### config.mk
export PLATFORM = asap7
export DESIGN_NAME = prog_loader_flat
export DESIGN_NICKNAME = d
export VERILOG_FILES = /design/src/rtl/prog_loader_if.sv /design/src/rtl/prog_loader.sv /design/src/flat_wrapper.sv
export SDC_FILE = /design/constraint.sdc
export NUM_CORES = 1
export LEC_CHECK = 0
export BUFFER_PORTS_ARGS = -buffer_cell BUFx2_ASAP7_75t_R
export CORE_AREA = 1 1 12.7 12.9
export CORNER = TC
export DETAILED_ROUTE_END_ITERATION = 10
export DIE_AREA = 0 0 13.7 13.9
export GPL_TIMING_DRIVEN = 0
export PLACE_DENSITY_LB_ADDON = 0.3
export SYNTH_ARGS = -nofsm -noshare
export SYNTH_HDL_FRONTEND = slang
export SYNTH_SLANG_ARGS = --single-unit
### constraint.sdc
# times in ps, capacitances in fF
create_clock -name ap_clk -period 595 [get_ports ap_clk]
set_input_delay 89.25 -clock ap_clk [delete_from_list [all_inputs] [get_ports ap_clk]]
set_output_delay 89.25 -clock ap_clk [all_outputs]
set_load 1 [all_outputs]
### src/rtl/prog_loader_if.sv
// Bundle for the loader's byte stream and BRAM write port.
// The loader takes the slave side. The producer and the BRAM take the master side.
interface prog_loader_if #(
  parameter int ADDR_W = 10
);
  // Byte stream into the loader
  logic [7:0]        s_data;
  logic              s_valid;
  logic              s_ready;
  // Word write port out of the loader
  logic [ADDR_W-1:0] bram_addr;
  logic [31:0]       bram_din;
  logic              bram_we;

  modport master (
    output s_data,
    output s_valid,
    input  s_ready,
    input  bram_addr,
    input  bram_din,
    input  bram_we
  );

  modport slave (
    input  s_data,
    input  s_valid,
    output s_ready,
    output bram_addr,
    output bram_din,
    output bram_we
  );
endinterface

### src/rtl/prog_loader.sv
// Boot program loader. It receives a framed byte stream:
//   COUNT (16-bit LE word count N), N little-endian 32-bit words, XOR checksum.
// It writes each word into BRAM and keeps the CPU in reset until the frame
// arrives complete with a good checksum.
// Every output is registered and is decoded from the next state. The outputs
// therefore change on the same edge as the state.
module prog_loader #(
  parameter int DEPTH  = 1024,
  parameter int ADDR_W = 10
) (
  input  logic         ap_clk,
  input  logic         ap_rst_n,
  prog_loader_if.slave bus,
  input  logic         restart,
  output logic         cpu_rst,
  output logic         done,
  output logic         err
);

  typedef enum logic [2:0] {
    HDR0  = 3'd0,
    HDR1  = 3'd1,
    DATA  = 3'd2,
    CSUM  = 3'd3,
    DONE  = 3'd4,
    ERROR = 3'd5
  } state_e;

  localparam logic [16:0] DEPTH_L = 17'(DEPTH);

  state_e            state_q, state_d;
  logic [15:0]       count_q;
  logic [ADDR_W-1:0] word_idx_q;
  logic [1:0]        byte_idx_q;
  logic [7:0]        csum_q;
  logic [7:0]        csum_d;
  logic [31:0]       word_q;
  logic [ADDR_W-1:0] bram_addr_q;
  logic [31:0]       bram_din_q;
  logic              bram_we_q;
  logic              s_ready_q;
  logic              cpu_rst_q;
  logic              done_q;
  logic              err_q;

  logic              accept;
  logic [15:0]       count_d;
  logic              last_word;
  logic              count_bad;

  // A byte moves only when the registered ready and the producer's valid are both high.
  assign accept    = bus.s_valid & s_ready_q;
  // Full word count as it would look once the byte now presented is taken as the high byte.
  assign count_d   = {bus.s_data, count_q[7:0]};
  assign count_bad = (count_d == 16'd0) || ({1'b0, count_d} > DEPTH_L);
  // word_idx_q never exceeds N-1 while in DATA, so a zero-extended compare is exact.
  assign last_word = (16'(word_idx_q) == (count_q - 16'd1));

  // Next state and running checksum
  always_comb begin
    state_d = state_q;
    csum_d  = csum_q ^ bus.s_data;
    case (state_q)
      HDR0: begin
        if (accept) state_d = HDR1;
      end
      HDR1: begin
        if (accept) state_d = count_bad ? ERROR : DATA;
      end
      DATA: begin
        if (accept && (byte_idx_q == 2'd3) && last_word) state_d = CSUM;
      end
      CSUM: begin
        if (accept) state_d = (bus.s_data == csum_q) ? DONE : ERROR;
      end
      DONE, ERROR: begin
        if (restart) state_d = HDR0;
      end
      default: state_d = HDR0;
    endcase
  end

  // State, datapath and registered outputs
  always_ff @(posedge ap_clk or negedge ap_rst_n) begin
    if (!ap_rst_n) begin
      state_q     <= HDR0;
      count_q     <= '0;
      word_idx_q  <= '0;
      byte_idx_q  <= '0;
      csum_q      <= '0;
      word_q      <= '0;
      bram_addr_q <= '0;
      bram_din_q  <= '0;
      bram_we_q   <= 1'b0;
      s_ready_q   <= 1'b0;
      cpu_rst_q   <= 1'b1;
      done_q      <= 1'b0;
      err_q       <= 1'b0;
    end else begin
      state_q   <= state_d;
      s_ready_q <= (state_d != DONE) && (state_d != ERROR);
      cpu_rst_q <= (state_d != DONE);
      done_q    <= (state_d == DONE);
      err_q     <= (state_d == ERROR);
      // The strobe is high only in the cycle after a word's fourth byte.
      bram_we_q <= 1'b0;

      case (state_q)
        HDR0: begin
          if (accept) begin
            count_q[7:0] <= bus.s_data;
            csum_q       <= csum_d;
          end
        end
        HDR1: begin
          if (accept) begin
            count_q[15:8] <= bus.s_data;
            csum_q        <= csum_d;
            word_idx_q    <= '0;
            byte_idx_q    <= '0;
          end
        end
        DATA: begin
          if (accept) begin
            csum_q     <= csum_d;
            byte_idx_q <= byte_idx_q + 2'd1;
            word_q[{byte_idx_q, 3'b000} +: 8] <= bus.s_data;
            if (byte_idx_q == 2'd3) begin
              // The fourth byte goes straight into the write data. The next
              // word's first byte can then arrive on the following edge while
              // this write is still on the port.
              bram_we_q   <= 1'b1;
              bram_addr_q <= word_idx_q;
              bram_din_q  <= {bus.s_data, word_q[23:0]};
              word_idx_q  <= word_idx_q + ADDR_W'(1);
            end
          end
        end
        CSUM: begin
          // The checksum byte is compared in the next-state logic. Nothing else is stored.
        end
        DONE, ERROR: begin
          if (restart) begin
            csum_q     <= '0;
            word_idx_q <= '0;
            byte_idx_q <= '0;
          end
        end
        default: begin
        end
      endcase
    end
  end

  assign bus.s_ready   = s_ready_q;
  assign bus.bram_addr = bram_addr_q;
  assign bus.bram_din  = bram_din_q;
  assign bus.bram_we   = bram_we_q;
  assign cpu_rst       = cpu_rst_q;
  assign done          = done_q;
  assign err           = err_q;

endmodule

### src/flat_wrapper.sv
// flat-port wrapper written by rule: the top's interface ports become plain ports
module prog_loader_flat 
#(
  parameter int DEPTH  = 1024,
  parameter int ADDR_W = 10
)
  (ap_clk, ap_rst_n, restart, cpu_rst, done, err, bus_s_data, bus_s_valid, bus_s_ready, bus_bram_addr, bus_bram_din, bus_bram_we);
  prog_loader_if #(.ADDR_W(ADDR_W)) bus_i ();
  input  logic ap_clk;
  input  logic ap_rst_n;
  input  logic restart;
  output logic cpu_rst;
  output logic done;
  output logic err;
  input wire logic [$bits(bus_i.s_data)-1:0] bus_s_data;
  input wire logic [$bits(bus_i.s_valid)-1:0] bus_s_valid;
  output wire logic [$bits(bus_i.s_ready)-1:0] bus_s_ready;
  output wire logic [$bits(bus_i.bram_addr)-1:0] bus_bram_addr;
  output wire logic [$bits(bus_i.bram_din)-1:0] bus_bram_din;
  output wire logic [$bits(bus_i.bram_we)-1:0] bus_bram_we;
  assign bus_i.s_data = bus_s_data;
  assign bus_i.s_valid = bus_s_valid;
  assign bus_s_ready = bus_i.s_ready;
  assign bus_bram_addr = bus_i.bram_addr;
  assign bus_bram_din = bus_i.bram_din;
  assign bus_bram_we = bus_i.bram_we;
  prog_loader #(.DEPTH(DEPTH), .ADDR_W(ADDR_W)) u_core (.ap_clk(ap_clk), .ap_rst_n(ap_rst_n), .bus(bus_i), .restart(restart), .cpu_rst(cpu_rst), .done(done), .err(err));
endmodule
==> flow_metrics.env, run 1 <==
export IMPL_outcome="finished clean"
export IMPL_synth_ff_type="DFFASRHQNx1"
export IMPL_slew_viol_final=0
export IMPL_clock_latency_ps=66
export IMPL_syn_area_sq_um=80.4
export IMPL_port_buffers=50
export IMPL_rsz0062_at_grt="false"
export IMPL_initial_core_util=0.594
export IMPL_grt_ovfl_total=0
export IMPL_grt_pass1_vias=4746
export IMPL_final_cells=787
export IMPL_antenna_cells=0
export IMPL_first_iter_violations=156
export IMPL_synth_top_area_cell="DFFASRHQNx1"
export IMPL_relSlewSlack=0.768
export IMPL_ios=59
export IMPL_finalSetupViolCount=0
export IMPL_hold_buffers=0
export IMPL_ys_ff_latch=110
export IMPL_worst_slew_pin_slew_ps=74.1
export IMPL_gp_congestion=0.546
export IMPL_ant_nets=0
export IMPL_synth_top_cells_by_count="DFFASRHQNx1, NAND2x1, INVx1"
export IMPL_vias=5190
export IMPL_num_rows=43
export IMPL_drv_cap=0
export IMPL_cts_tree="built"
export IMPL_cts_setup_buffers=0
export IMPL_dp_cells=774
export IMPL_cts_inserted_buffers=9
export IMPL_skew_ps=4.80
export IMPL_ys_warn_count=1
export IMPL_critPathMaxFanout=10
export IMPL_die_h_um=13.9
export IMPL_synth_cells=526
export IMPL_drive_above_1_share=0.315
export IMPL_wl_per_cell_um=1.81
export IMPL_end_kind="flop"
export IMPL_hold_path_class="in2async"
export IMPL_postSynth_asyncResetShare=1.00
export IMPL_crit_required_ps=646
export IMPL_fmax_mhz=3170
export IMPL_firstDrtPassIters=4
export IMPL_arrival_ps=366
export IMPL_cts_resized=0
export IMPL_pwr_density_cell_nw_per_um2=6040
export IMPL_groute_usage_overall=0.0935
export IMPL_period_minus_slack_ps=316
export IMPL_netlist_area_leader_share=0.519
export IMPL_synth_distinct_cells=42
export IMPL_postSynthAreaPerCell_sq_um=0.153
export IMPL_synthTopCellsByArea="DFFASRHQNx1, OA21x2, NAND2x1, AO21x1, NOR2x1"
export IMPL_chipWidth_um=13.7
export IMPL_startpoint_type="flop"
export IMPL_setup_tns_ps=0
export IMPL_yosys_cell_count_top_type="DFFASRHQNx1"
export IMPL_cts_clk_slew_worst_paths_ps=29
export IMPL_grt_pass1_wl_um=2310
export IMPL_routed_wl_um=1430
export IMPL_fin_nets=711
export IMPL_hold_violations=0
export IMPL_period_share=0.531
export IMPL_die_area_sq_um=190
export IMPL_grt_max_degree=34
export IMPL_cts_root_buf="BUFx4"
export IMPL_drc=0
export IMPL_vias_per_cell=6.59
export IMPL_coreArea_sq_um=135
export IMPL_htree_levels=3
export IMPL_total_leakage_power_nw=72.3
export IMPL_setup_worst_path_class="reg2reg"
export IMPL_clkSinkCount=110
export IMPL_dp_hpwl_um=1050
export IMPL_fillCellCount=665
export IMPL_max_vdd_ir_drop_v=0.00244
export IMPL_area_growth_pct=16.6
export IMPL_synth_seq_area_share=0.519
export IMPL_max_clock_path_buffers=2
[where the power goes]
part / switching [mW] / internal [mW] / total (mW)
Clock: 0.0651 / 0.0425 / 0.108
Combinational: 0.101 / 0.117 / 0.218
Sequential: 0.0355 / 0.205 / 0.240
[registers in the layout, indices dropped and copies added (netlist names), 2 cells and up]
register              flops
u_core.count_q           16
u_core.bus.bram_addr     10
u_core.word_idx_q        10
u_core.word_q            24
u_core.csum_q             8
u_core.bus.bram_din      32
u_core.state_q            3
u_core.byte_idx_q         2
[through the flow]
stage          utilization  hold WS [ps]  setup WS [ps]  power [mW]  cell area, sq um
4_1_cts              0.692          19.9            283       0.565              93.7
2_1_floorplan            -          60.3            288       0.431              85.2
5_1_grt              0.692          18.1            273       0.584              93.7
3_5_place_dp         0.682          62.7            266       0.461              92.3
3_3_place_gp         0.674          61.8            240       0.454              91.3
6_report             0.692          21.8            279       0.566              93.7
[logic make-up (layout without fill, tap and decap cells)]
group                  Yosys count  in the layout  share of synthesized area
AND/OR/NAND/NOR                171            171                      0.194
AO/OA/AOI/OAI                  127            127                      0.162
flip-flops                     110            110                      0.519
buffers and inverters           93            159                     0.0765
XOR/XNOR                        24             24                     0.0481
other                            1            110                   0.000544
[per-layer routing]
layer,global-route usage,vias to the layer above,routed length (um)
M1,-,1928,-
M2,0.219,2920,530
M3,0.191,302,722
M4,0.0228,40,140
M5,0.0256,0,31
M6,0,0,0
M7,0,-,0
[final cells by class]
cell class / count / area (sq um) / area share
clock inverter: 1 / 0.0729 / 0.000778
tie: 110 / 4.81 / 0.0513
clock buffer: 12 / 1.37 / 0.0146
tap: 86 / 2.51 / 0.0267
inverter: 59 / 2.71 / 0.0289
sequential: 110 / 41.7 / 0.445
timing repair buffer: 53 / 4.62 / 0.0493
buffer: 34 / 3.44 / 0.0367
multi-input combinational: 322 / 32.5 / 0.347
[critical path, cell delays in order (launching register included)]
cell and delay (ps):
DFFASRHQNx1 83, INVx4 17, NAND2x1 13, OR3x2 47, OR2x2 30, BUFx6f 22, INVx5 13, BUFx12f 20
AND4x1 30, AO21x2 21
[final timing paths]
| check | start | to | slack (ps) | depth (start not counted) |
|---|---|---|---|---|
| worst min register to register | u_core.csum_q[6] | u_core.csum_q[6] | 62 | 1 |
| worst min-delay path | ap_rst_n | u_core.count_q[11] | 22 | 1 |
| worst max-delay path | u_core.bus.s_ready | u_core.state_q[0] | 279 | 9 |
| worst max register to register | u_core.bus.s_ready | u_core.state_q[0] | 279 | 9 |
| min in group ap_clk | bus_s_data[1] | u_core.count_q[1] | 45 | 2 |
| max in group asynchronous | ap_rst_n | u_core.bus.bram_din[21] | 468 | 3 |
[cell usage in the layout (no fill, tap or decap), types with 2 or more instances in the layout]
master       synthesis  final
DFFASRHQNx1        110    110
TIEHIx1              1    110
BUFx2               14     64
NAND2x1             60     60
INVx1               55     55
OA21x2              54     54
AO21x1              50     50
NOR2x1              35     35
AND2x2              19     19
AND3x1              16     16
XOR2x2              12     12
XNOR2x2             11     11
OR3x1               10     10
BUFx3                8      9
OR2x2                9      9
BUFx4                0      9
OAI22x1              8      8
AND4x1               7      7
OAI21x1              7      7
BUFx6f               6      6
BUFx4f               5      5
OR4x1                3      3
OA211x2              3      3
AND5x1               3      3
BUFx16f              0      3
INVx2                2      2
No activity file was read; power rests on OpenSTA's default activity.
==> run 2, diff against run 1 <==
Settings changed: ABC_AREA from default to 1, CORE_AREA 1 1 12.7 12.9 to 1 1 13.7 13.9, DIE_AREA 0 0 13.7 13.9 to 0 0 14.7 14.9.
Clock period 595 ps to 290 ps, I/O delays scaled along.
==> run 2 against run 1 <==
Largest cell class unchanged. Critical path type unchanged. First-iteration DRC count decreased by 24%. The flow now finishes with violations (negative setup slack). Combinational power increased to 2.9 times the previous value. Highest routed layer unchanged. Setup slack got worse by 300 ps. Register-to-register slack got worse by 300 ps. Design area increased by 11%. Global-route usage decreased by 0.21 points. Routed wire length increased by 11%. Fmax increased by 2.7%. Utilization decreased by 4.4 points.
==> flow_metrics.env, run 2 <==
export IMPL_relSlewSlack=0.724
export IMPL_synth_top_area_cell="DFFASRHQNx1"
export IMPL_grt_pass1_vias=5337
export IMPL_die_h_um=14.9
export IMPL_cts_root_buf="BUFx4"
export IMPL_gp_congestion=0.581
export IMPL_largest_reg_flops=32
export IMPL_initial_core_util=0.533
export IMPL_use_m3=0.189
export IMPL_routed_wl_um=1580
export IMPL_slowest_delay_ps=66
export IMPL_power_mw=1.61
export IMPL_groute_usage_overall=0.0915
export IMPL_postSynth_asyncResetShare=1.00
export IMPL_postSynthAreaPerCell_sq_um=0.143
export IMPL_crit_slowest_cell="DFFASRHQNx1"
export IMPL_total_leakage_power_nw=75.1
export IMPL_cts_tree="built"
export IMPL_synth_cells=598
export IMPL_ios=59
export IMPL_worst_slew_pin_slew_ps=88.3
export IMPL_slew_viol_final=0
export IMPL_grt_pass1_wl_um=2580
export IMPL_grt_max_degree=47
export IMPL_vias_per_cell=6.21
export IMPL_port_buffers=57
export IMPL_wl_per_cell_um=1.74
export IMPL_ys_ff_latch=110
export IMPL_r2r_start="u_core.count_q[1]"
export IMPL_synth_ff_type="DFFASRHQNx1"
export IMPL_synth_seq_area_share=0.488
export IMPL_crit_path_start="u_core.count_q[1]"
export IMPL_area_growth_pct=21.7
export IMPL_hold_violations=0
export IMPL_path_cells="BUFx6f, NAND2x2, NOR2x2, BUFx3, XOR2x2, XOR2x2, NAND2x1, NOR2x1, NAND3x1, OAI21x1, NOR2x2"
export IMPL_arrival_ps=362
export IMPL_dp_cells=860
export IMPL_drive_above_1_share=0.260
export IMPL_period_minus_slack_ps=307
export IMPL_setup_worst_path_class="reg2reg"
export IMPL_syn_area_sq_um=85.5
export IMPL_m2_usage=0.204
export IMPL_netlist_area_leader_share=0.488
export IMPL_critPathMaxFanout=3
export IMPL_place_area_sq_um=98.3
export IMPL_clock_latency_ps=67
export IMPL_ys_warn_count=1
export IMPL_hold_path_class="in2reg"
export IMPL_drv_cap=0
export IMPL_coreArea_sq_um=160
export IMPL_num_rows=47
export IMPL_clkSinkCount=110
export IMPL_chipWidth_um=14.7
export IMPL_outcome="complete, but fails checks"
export IMPL_period_share=1.06
export IMPL_fmax_mhz=3250
export IMPL_crit_required_ps=344
export IMPL_skew_ps=4.48
export IMPL_cts_inserted_buffers=9
export IMPL_first_iter_violations=119
export IMPL_end_kind="flop"
export IMPL_synth_top_cells_by_count="DFFASRHQNx1, NOR2x1, INVx1"
export IMPL_hold_start="bus_s_data[1]"
export IMPL_dp_hpwl_um=1160
export IMPL_violations="negative setup slack"
export IMPL_yosys_cell_count_top_type="DFFASRHQNx1"
export IMPL_final_area_sq_um=104
export IMPL_cts_clk_slew_worst_paths_ps=33
export IMPL_ant_nets=0
export IMPL_startpoint_type="flop"
export IMPL_vias=5663
export IMPL_final_cells=912
export IMPL_top_usage_layer="M2"
export IMPL_die_area_sq_um=219
export IMPL_grt_ovfl_total=0
export IMPL_rsz0062_at_grt="true"
export IMPL_max_clock_path_buffers=2
export IMPL_holdWs_ps=8.35
export IMPL_max_vdd_ir_drop_v=0.00439
export IMPL_synth_distinct_cells=33
export IMPL_pwr_density_cell_nw_per_um2=15400
export IMPL_fin_ws_ps=-17.3
export IMPL_drc=0
export IMPL_fin_nets=826
export IMPL_final_cell_mix="DFFASRHQNx1, TIEHIx1, NOR2x1"
export IMPL_firstDrtPassIters=4
export IMPL_use_m4=0.0215
export IMPL_htree_levels=3
export IMPL_synthTopCellsByArea="DFFASRHQNx1, NOR2x1, AO21x1, INVx1, NAND3x1"
export IMPL_finalSetupViolCount=6
export IMPL_antenna_cells=0
run 2: cell type report:
type,count,area (sq um)
flip-flops and latches,110,41.7
multi-input cells,362,38.0
clock inverters,6,0.773
fillers,803,56.3
plain buffers,18,1.62
repair buffers,100,8.63
clock buffers,9,0.919
tie cells,110,4.81
inverters,103,4.80
well taps,94,2.74
run 2: per-stage QoR:
stage | setup WS (ps) | TNS [ps] | utilization
global route | -24.7 | -130 | 0.649
global placement | -39.9 | -1221 | 0.607
floorplan | -12.6 | -63.1 | -
CTS | -14.5 | -38.6 | 0.643
finish | -17.3 | -52.8 | 0.649
detailed placement | -41.6 | -1413 | 0.613
run 2: logic make-up after synthesis:
kind of cell	synth area share
compound gates	0.146
xor+xnor	0.0358
buf+inv	0.0778
flops	0.488
other cells	0.000512
simple gates	0.252
run 2: path summary, 6_finish.rpt:
path | endpoint | slack, ps | cells past startpoint
worst max-delay path | u_core.done | -17 | 11
worst min-delay path | u_core.word_q[1] | 8 | 2
worst max register to register | u_core.done | -17 | 11
worst min register to register | u_core.bus.bram_din[12] | 68 | 2
max in group asynchronous | u_core.word_q[11] | 180 | 6
min in group asynchronous | u_core.cpu_rst | 9 | 4
run 2: metal layers:
metal	share of wire	wire (um)
M2	0.36	562
M3	0.52	826
M4	0.089	141
M5	0.033	53
M6	0	0
M7	0	0
run 2: where the power goes:
part	switching [mW]	total [mW]	internal, mW
logic	0.316	0.642	0.326
clock network	0.154	0.222	0.0681
registers	0.111	0.742	0.632
total	0.581	1.61	1.03
run 2: worst max-delay path, delay by kind of cell, from the launching register on:
| family | cells | cell delay (ps) |
|---|---|---|
| XOR/XNOR | 2 | 64 |
| buffers and inverters | 2 | 47 |
| flip-flops | 1 | 66 |
| AND/OR/NAND/NOR | 6 | 93 |
| AO/OA/AOI/OAI | 1 | 20 |
run 2: timing repair:
action / CTS / global route
hold buffers: 4 / 0
gates resized for setup: 13 / 14
cloned: 1 / 0
endpoints found under the hold margin: 20 / 0
pin swaps: 16 / 9
setup endpoints to repair: 70 / 39
setup buffers: 31 / 5
==> run 3, diff against run 2 <==
Settings changed: ABC_AREA 1 to default, CORE_AREA 1 1 13.7 13.9 to 1 1 13.4 13.6, CTS_CLUSTER_DIAMETER from default to 50, DIE_AREA 0 0 14.7 14.9 to 0 0 14.4 14.6.
==> run 3 against run 2 <==
The run now ends clean. Utilization decreased by 2.1 points. Via count down 9.3%. Sequential cell count stayed put. Clock skew increased by 0.78 ps. Count of clock-buffer cells in the layout up 3. Sequential power is 35% lower.
==> flow_metrics.env, run 3 (same netlist as run 1, synthesis figures left out) <==
export IMPL_skew_ps=5.26
export IMPL_dp_hpwl_um=1050
export IMPL_pwr_density_cell_nw_per_um2=12700
export IMPL_final_cell_mix="DFFASRHQNx1, TIEHIx1, BUFx2"
export IMPL_m3WireLength_um=740
export IMPL_num_rows=46
export IMPL_critPathMaxFanout=6
export IMPL_intPower_mw=0.787
export IMPL_wl_per_cell_um=1.79
export IMPL_startpoint_type="flop"
export IMPL_final_area_sq_um=96.3
export IMPL_drc=0
export IMPL_vias=5135
export IMPL_crit_required_ps=341
export IMPL_area_growth_pct=19.8
export IMPL_max_clock_path_buffers=2
export IMPL_seqPwrFrac=0.394
export IMPL_period_minus_slack_ps=290
export IMPL_critical_path_reg2reg_endpoint="u_core.word_idx_q[5]"
export IMPL_path_cells="OR2x2, AO31x2, OR4x1, AO21x2, XOR2x2, AND2x2"
export IMPL_end_kind="flop"
export IMPL_p_clk_frac=0.204
export IMPL_r2r_start="u_core.byte_idx_q[0]"
export IMPL_drive_above_1_share=0.343
export IMPL_place_area_sq_um=92.3
export IMPL_cts_inserted_buffers=9
export IMPL_fillCellCount=810
export IMPL_first_iter_violations=104
export IMPL_die_h_um=14.6
export IMPL_clkSinkCount=110
export IMPL_setup_worst_path_class="reg2reg"
export IMPL_grt_pass1_vias=4845
export IMPL_p_switching_mw=0.439
export IMPL_drv_cap=0
export IMPL_relSlewSlack=0.554
export IMPL_outcome="finished clean"
export IMPL_worst_slew_pin_slew_ps=143
export IMPL_seqCellArea_sq_um=41.7
export IMPL_gp_congestion=0.562
export IMPL_max_vdd_ir_drop_v=0.00424
export IMPL_slowest_delay_ps=82
export IMPL_firstDrtPassIters=3
export IMPL_switching_share=0.358
export IMPL_htree_levels=3
export IMPL_crit_slowest_cell="DFFASRHQNx1"
export IMPL_power_mw=1.23
export IMPL_routed_wl_um=1460
export IMPL_reg2reg_depth=6
export IMPL_antenna_cells=0
export IMPL_fin_nets=730
export IMPL_vias_per_cell=6.30
export IMPL_coreArea_sq_um=154
export IMPL_combPwrFrac=0.401
export IMPL_fmax_mhz=3450
export IMPL_clock_latency_ps=68
export IMPL_cts_root_buf="BUFx4"
export IMPL_grt_pass1_wl_um=2350
export IMPL_ios=59
export IMPL_groute_usage_overall=0.0867
export IMPL_reg2reg_slack_ps=0.3
export IMPL_period_share=0.999
export IMPL_arrival_ps=340
export IMPL_die_area_sq_um=210
export IMPL_largest_reg_flops=32
export IMPL_hold_violations=0
export IMPL_hold_path_class="in2async"
export IMPL_total_leakage_power_nw=75.9
export IMPL_slew_viol_final=0
export IMPL_cts_clk_slew_worst_paths_ps=31
export IMPL_initial_core_util=0.524
export IMPL_multi_input_area_sq_um=32.6
export IMPL_grt_max_degree=42
export IMPL_ant_nets=0
export IMPL_m4_wirelength_um=142
export IMPL_grt_ovfl_total=0
export IMPL_finalSetupViolCount=0
export IMPL_port_buffers=50
export IMPL_m2_length_um=542
export IMPL_chipWidth_um=14.4
export IMPL_rsz0062_at_grt="true"
export IMPL_cts_tree="built"
[run 3: what timing repair did]
| item | in CTS | in global routing |
|---|---|---|
| hold buffers | 4 | 0 |
| endpoints found under the setup margin | 50 | 38 |
| pin swaps | 2 | 8 |
| hold endpoints to repair | 55 | 0 |
| resized for setup | 4 | 7 |
| cloned | 0 | 0 |
| setup buffers | 4 | 12 |
[run 3: worst max-delay path by stage]
stage                                     from                       to  cells past startpoint
after global placement                ap_rst_n           u_core.cpu_rst                      1
after detailed placement    u_core.bus.s_ready  u_core.bus.bram_din[13]                      9
final                     u_core.byte_idx_q[0]     u_core.word_idx_q[5]                      6
after global routing      u_core.byte_idx_q[0]     u_core.word_idx_q[8]                      6
after CTS                   u_core.bus.s_ready     u_core.word_idx_q[5]                      6
after floorplan             u_core.bus.s_ready        u_core.state_q[0]                      9
[run 3: cell type report]
class,instances,share of cell area
plain buffers,34,0.0377
clock inverters,4,0.00666
repair buffers,72,0.0634
inverters,59,0.0285
well taps,92,0.0278
clock buffers,12,0.0145
flip-flops and latches,110,0.433
tie cells,110,0.0499
multi-input cells,322,0.339
[run 3: critical path: cells and delay by family, from the launching register on]
kind | cells | cell delay (ps)
xor+xnor | 1 | 36
compound gates | 2 | 60
simple gates | 3 | 93
flops | 1 | 82
[run 3: metrics by stage]
step	hold slack [ps]	setup TNS [ps]	utilization	setup slack (ps)	instances
floorplan	16.8	0	-	4.58	635
global placement	61.9	-210	0.596	-22.6	777
detailed placement	62.4	-285	0.601	-13.8	779
CTS	4.80	0	0.619	0.948	803
global route	0.715	-15.8	0.627	-4.56	815
finish	1.61	0	0.627	0.345	815
[run 3: power groups by stage]
stage                     Sequential [mW]  Clock, mW  Combinational (mW)
after global placement              0.502          0               0.431
after detailed placement            0.503          0               0.442
after CTS                           0.488      0.253               0.458
final                               0.483      0.250               0.492
after global routing                0.488      0.265               0.514
after floorplan                     0.495          0               0.389
[run 3: metal layers]
layer / track usage / up-vias / share of wire
M7: 0 / - / 0
M6: 0 / 0 / 0
M5: 0.0227 / 0 / 0.021
M4: 0.0230 / 38 / 0.097
M3: 0.179 / 304 / 0.51
M2: 0.199 / 2825 / 0.37
M1: - / 1968 / -
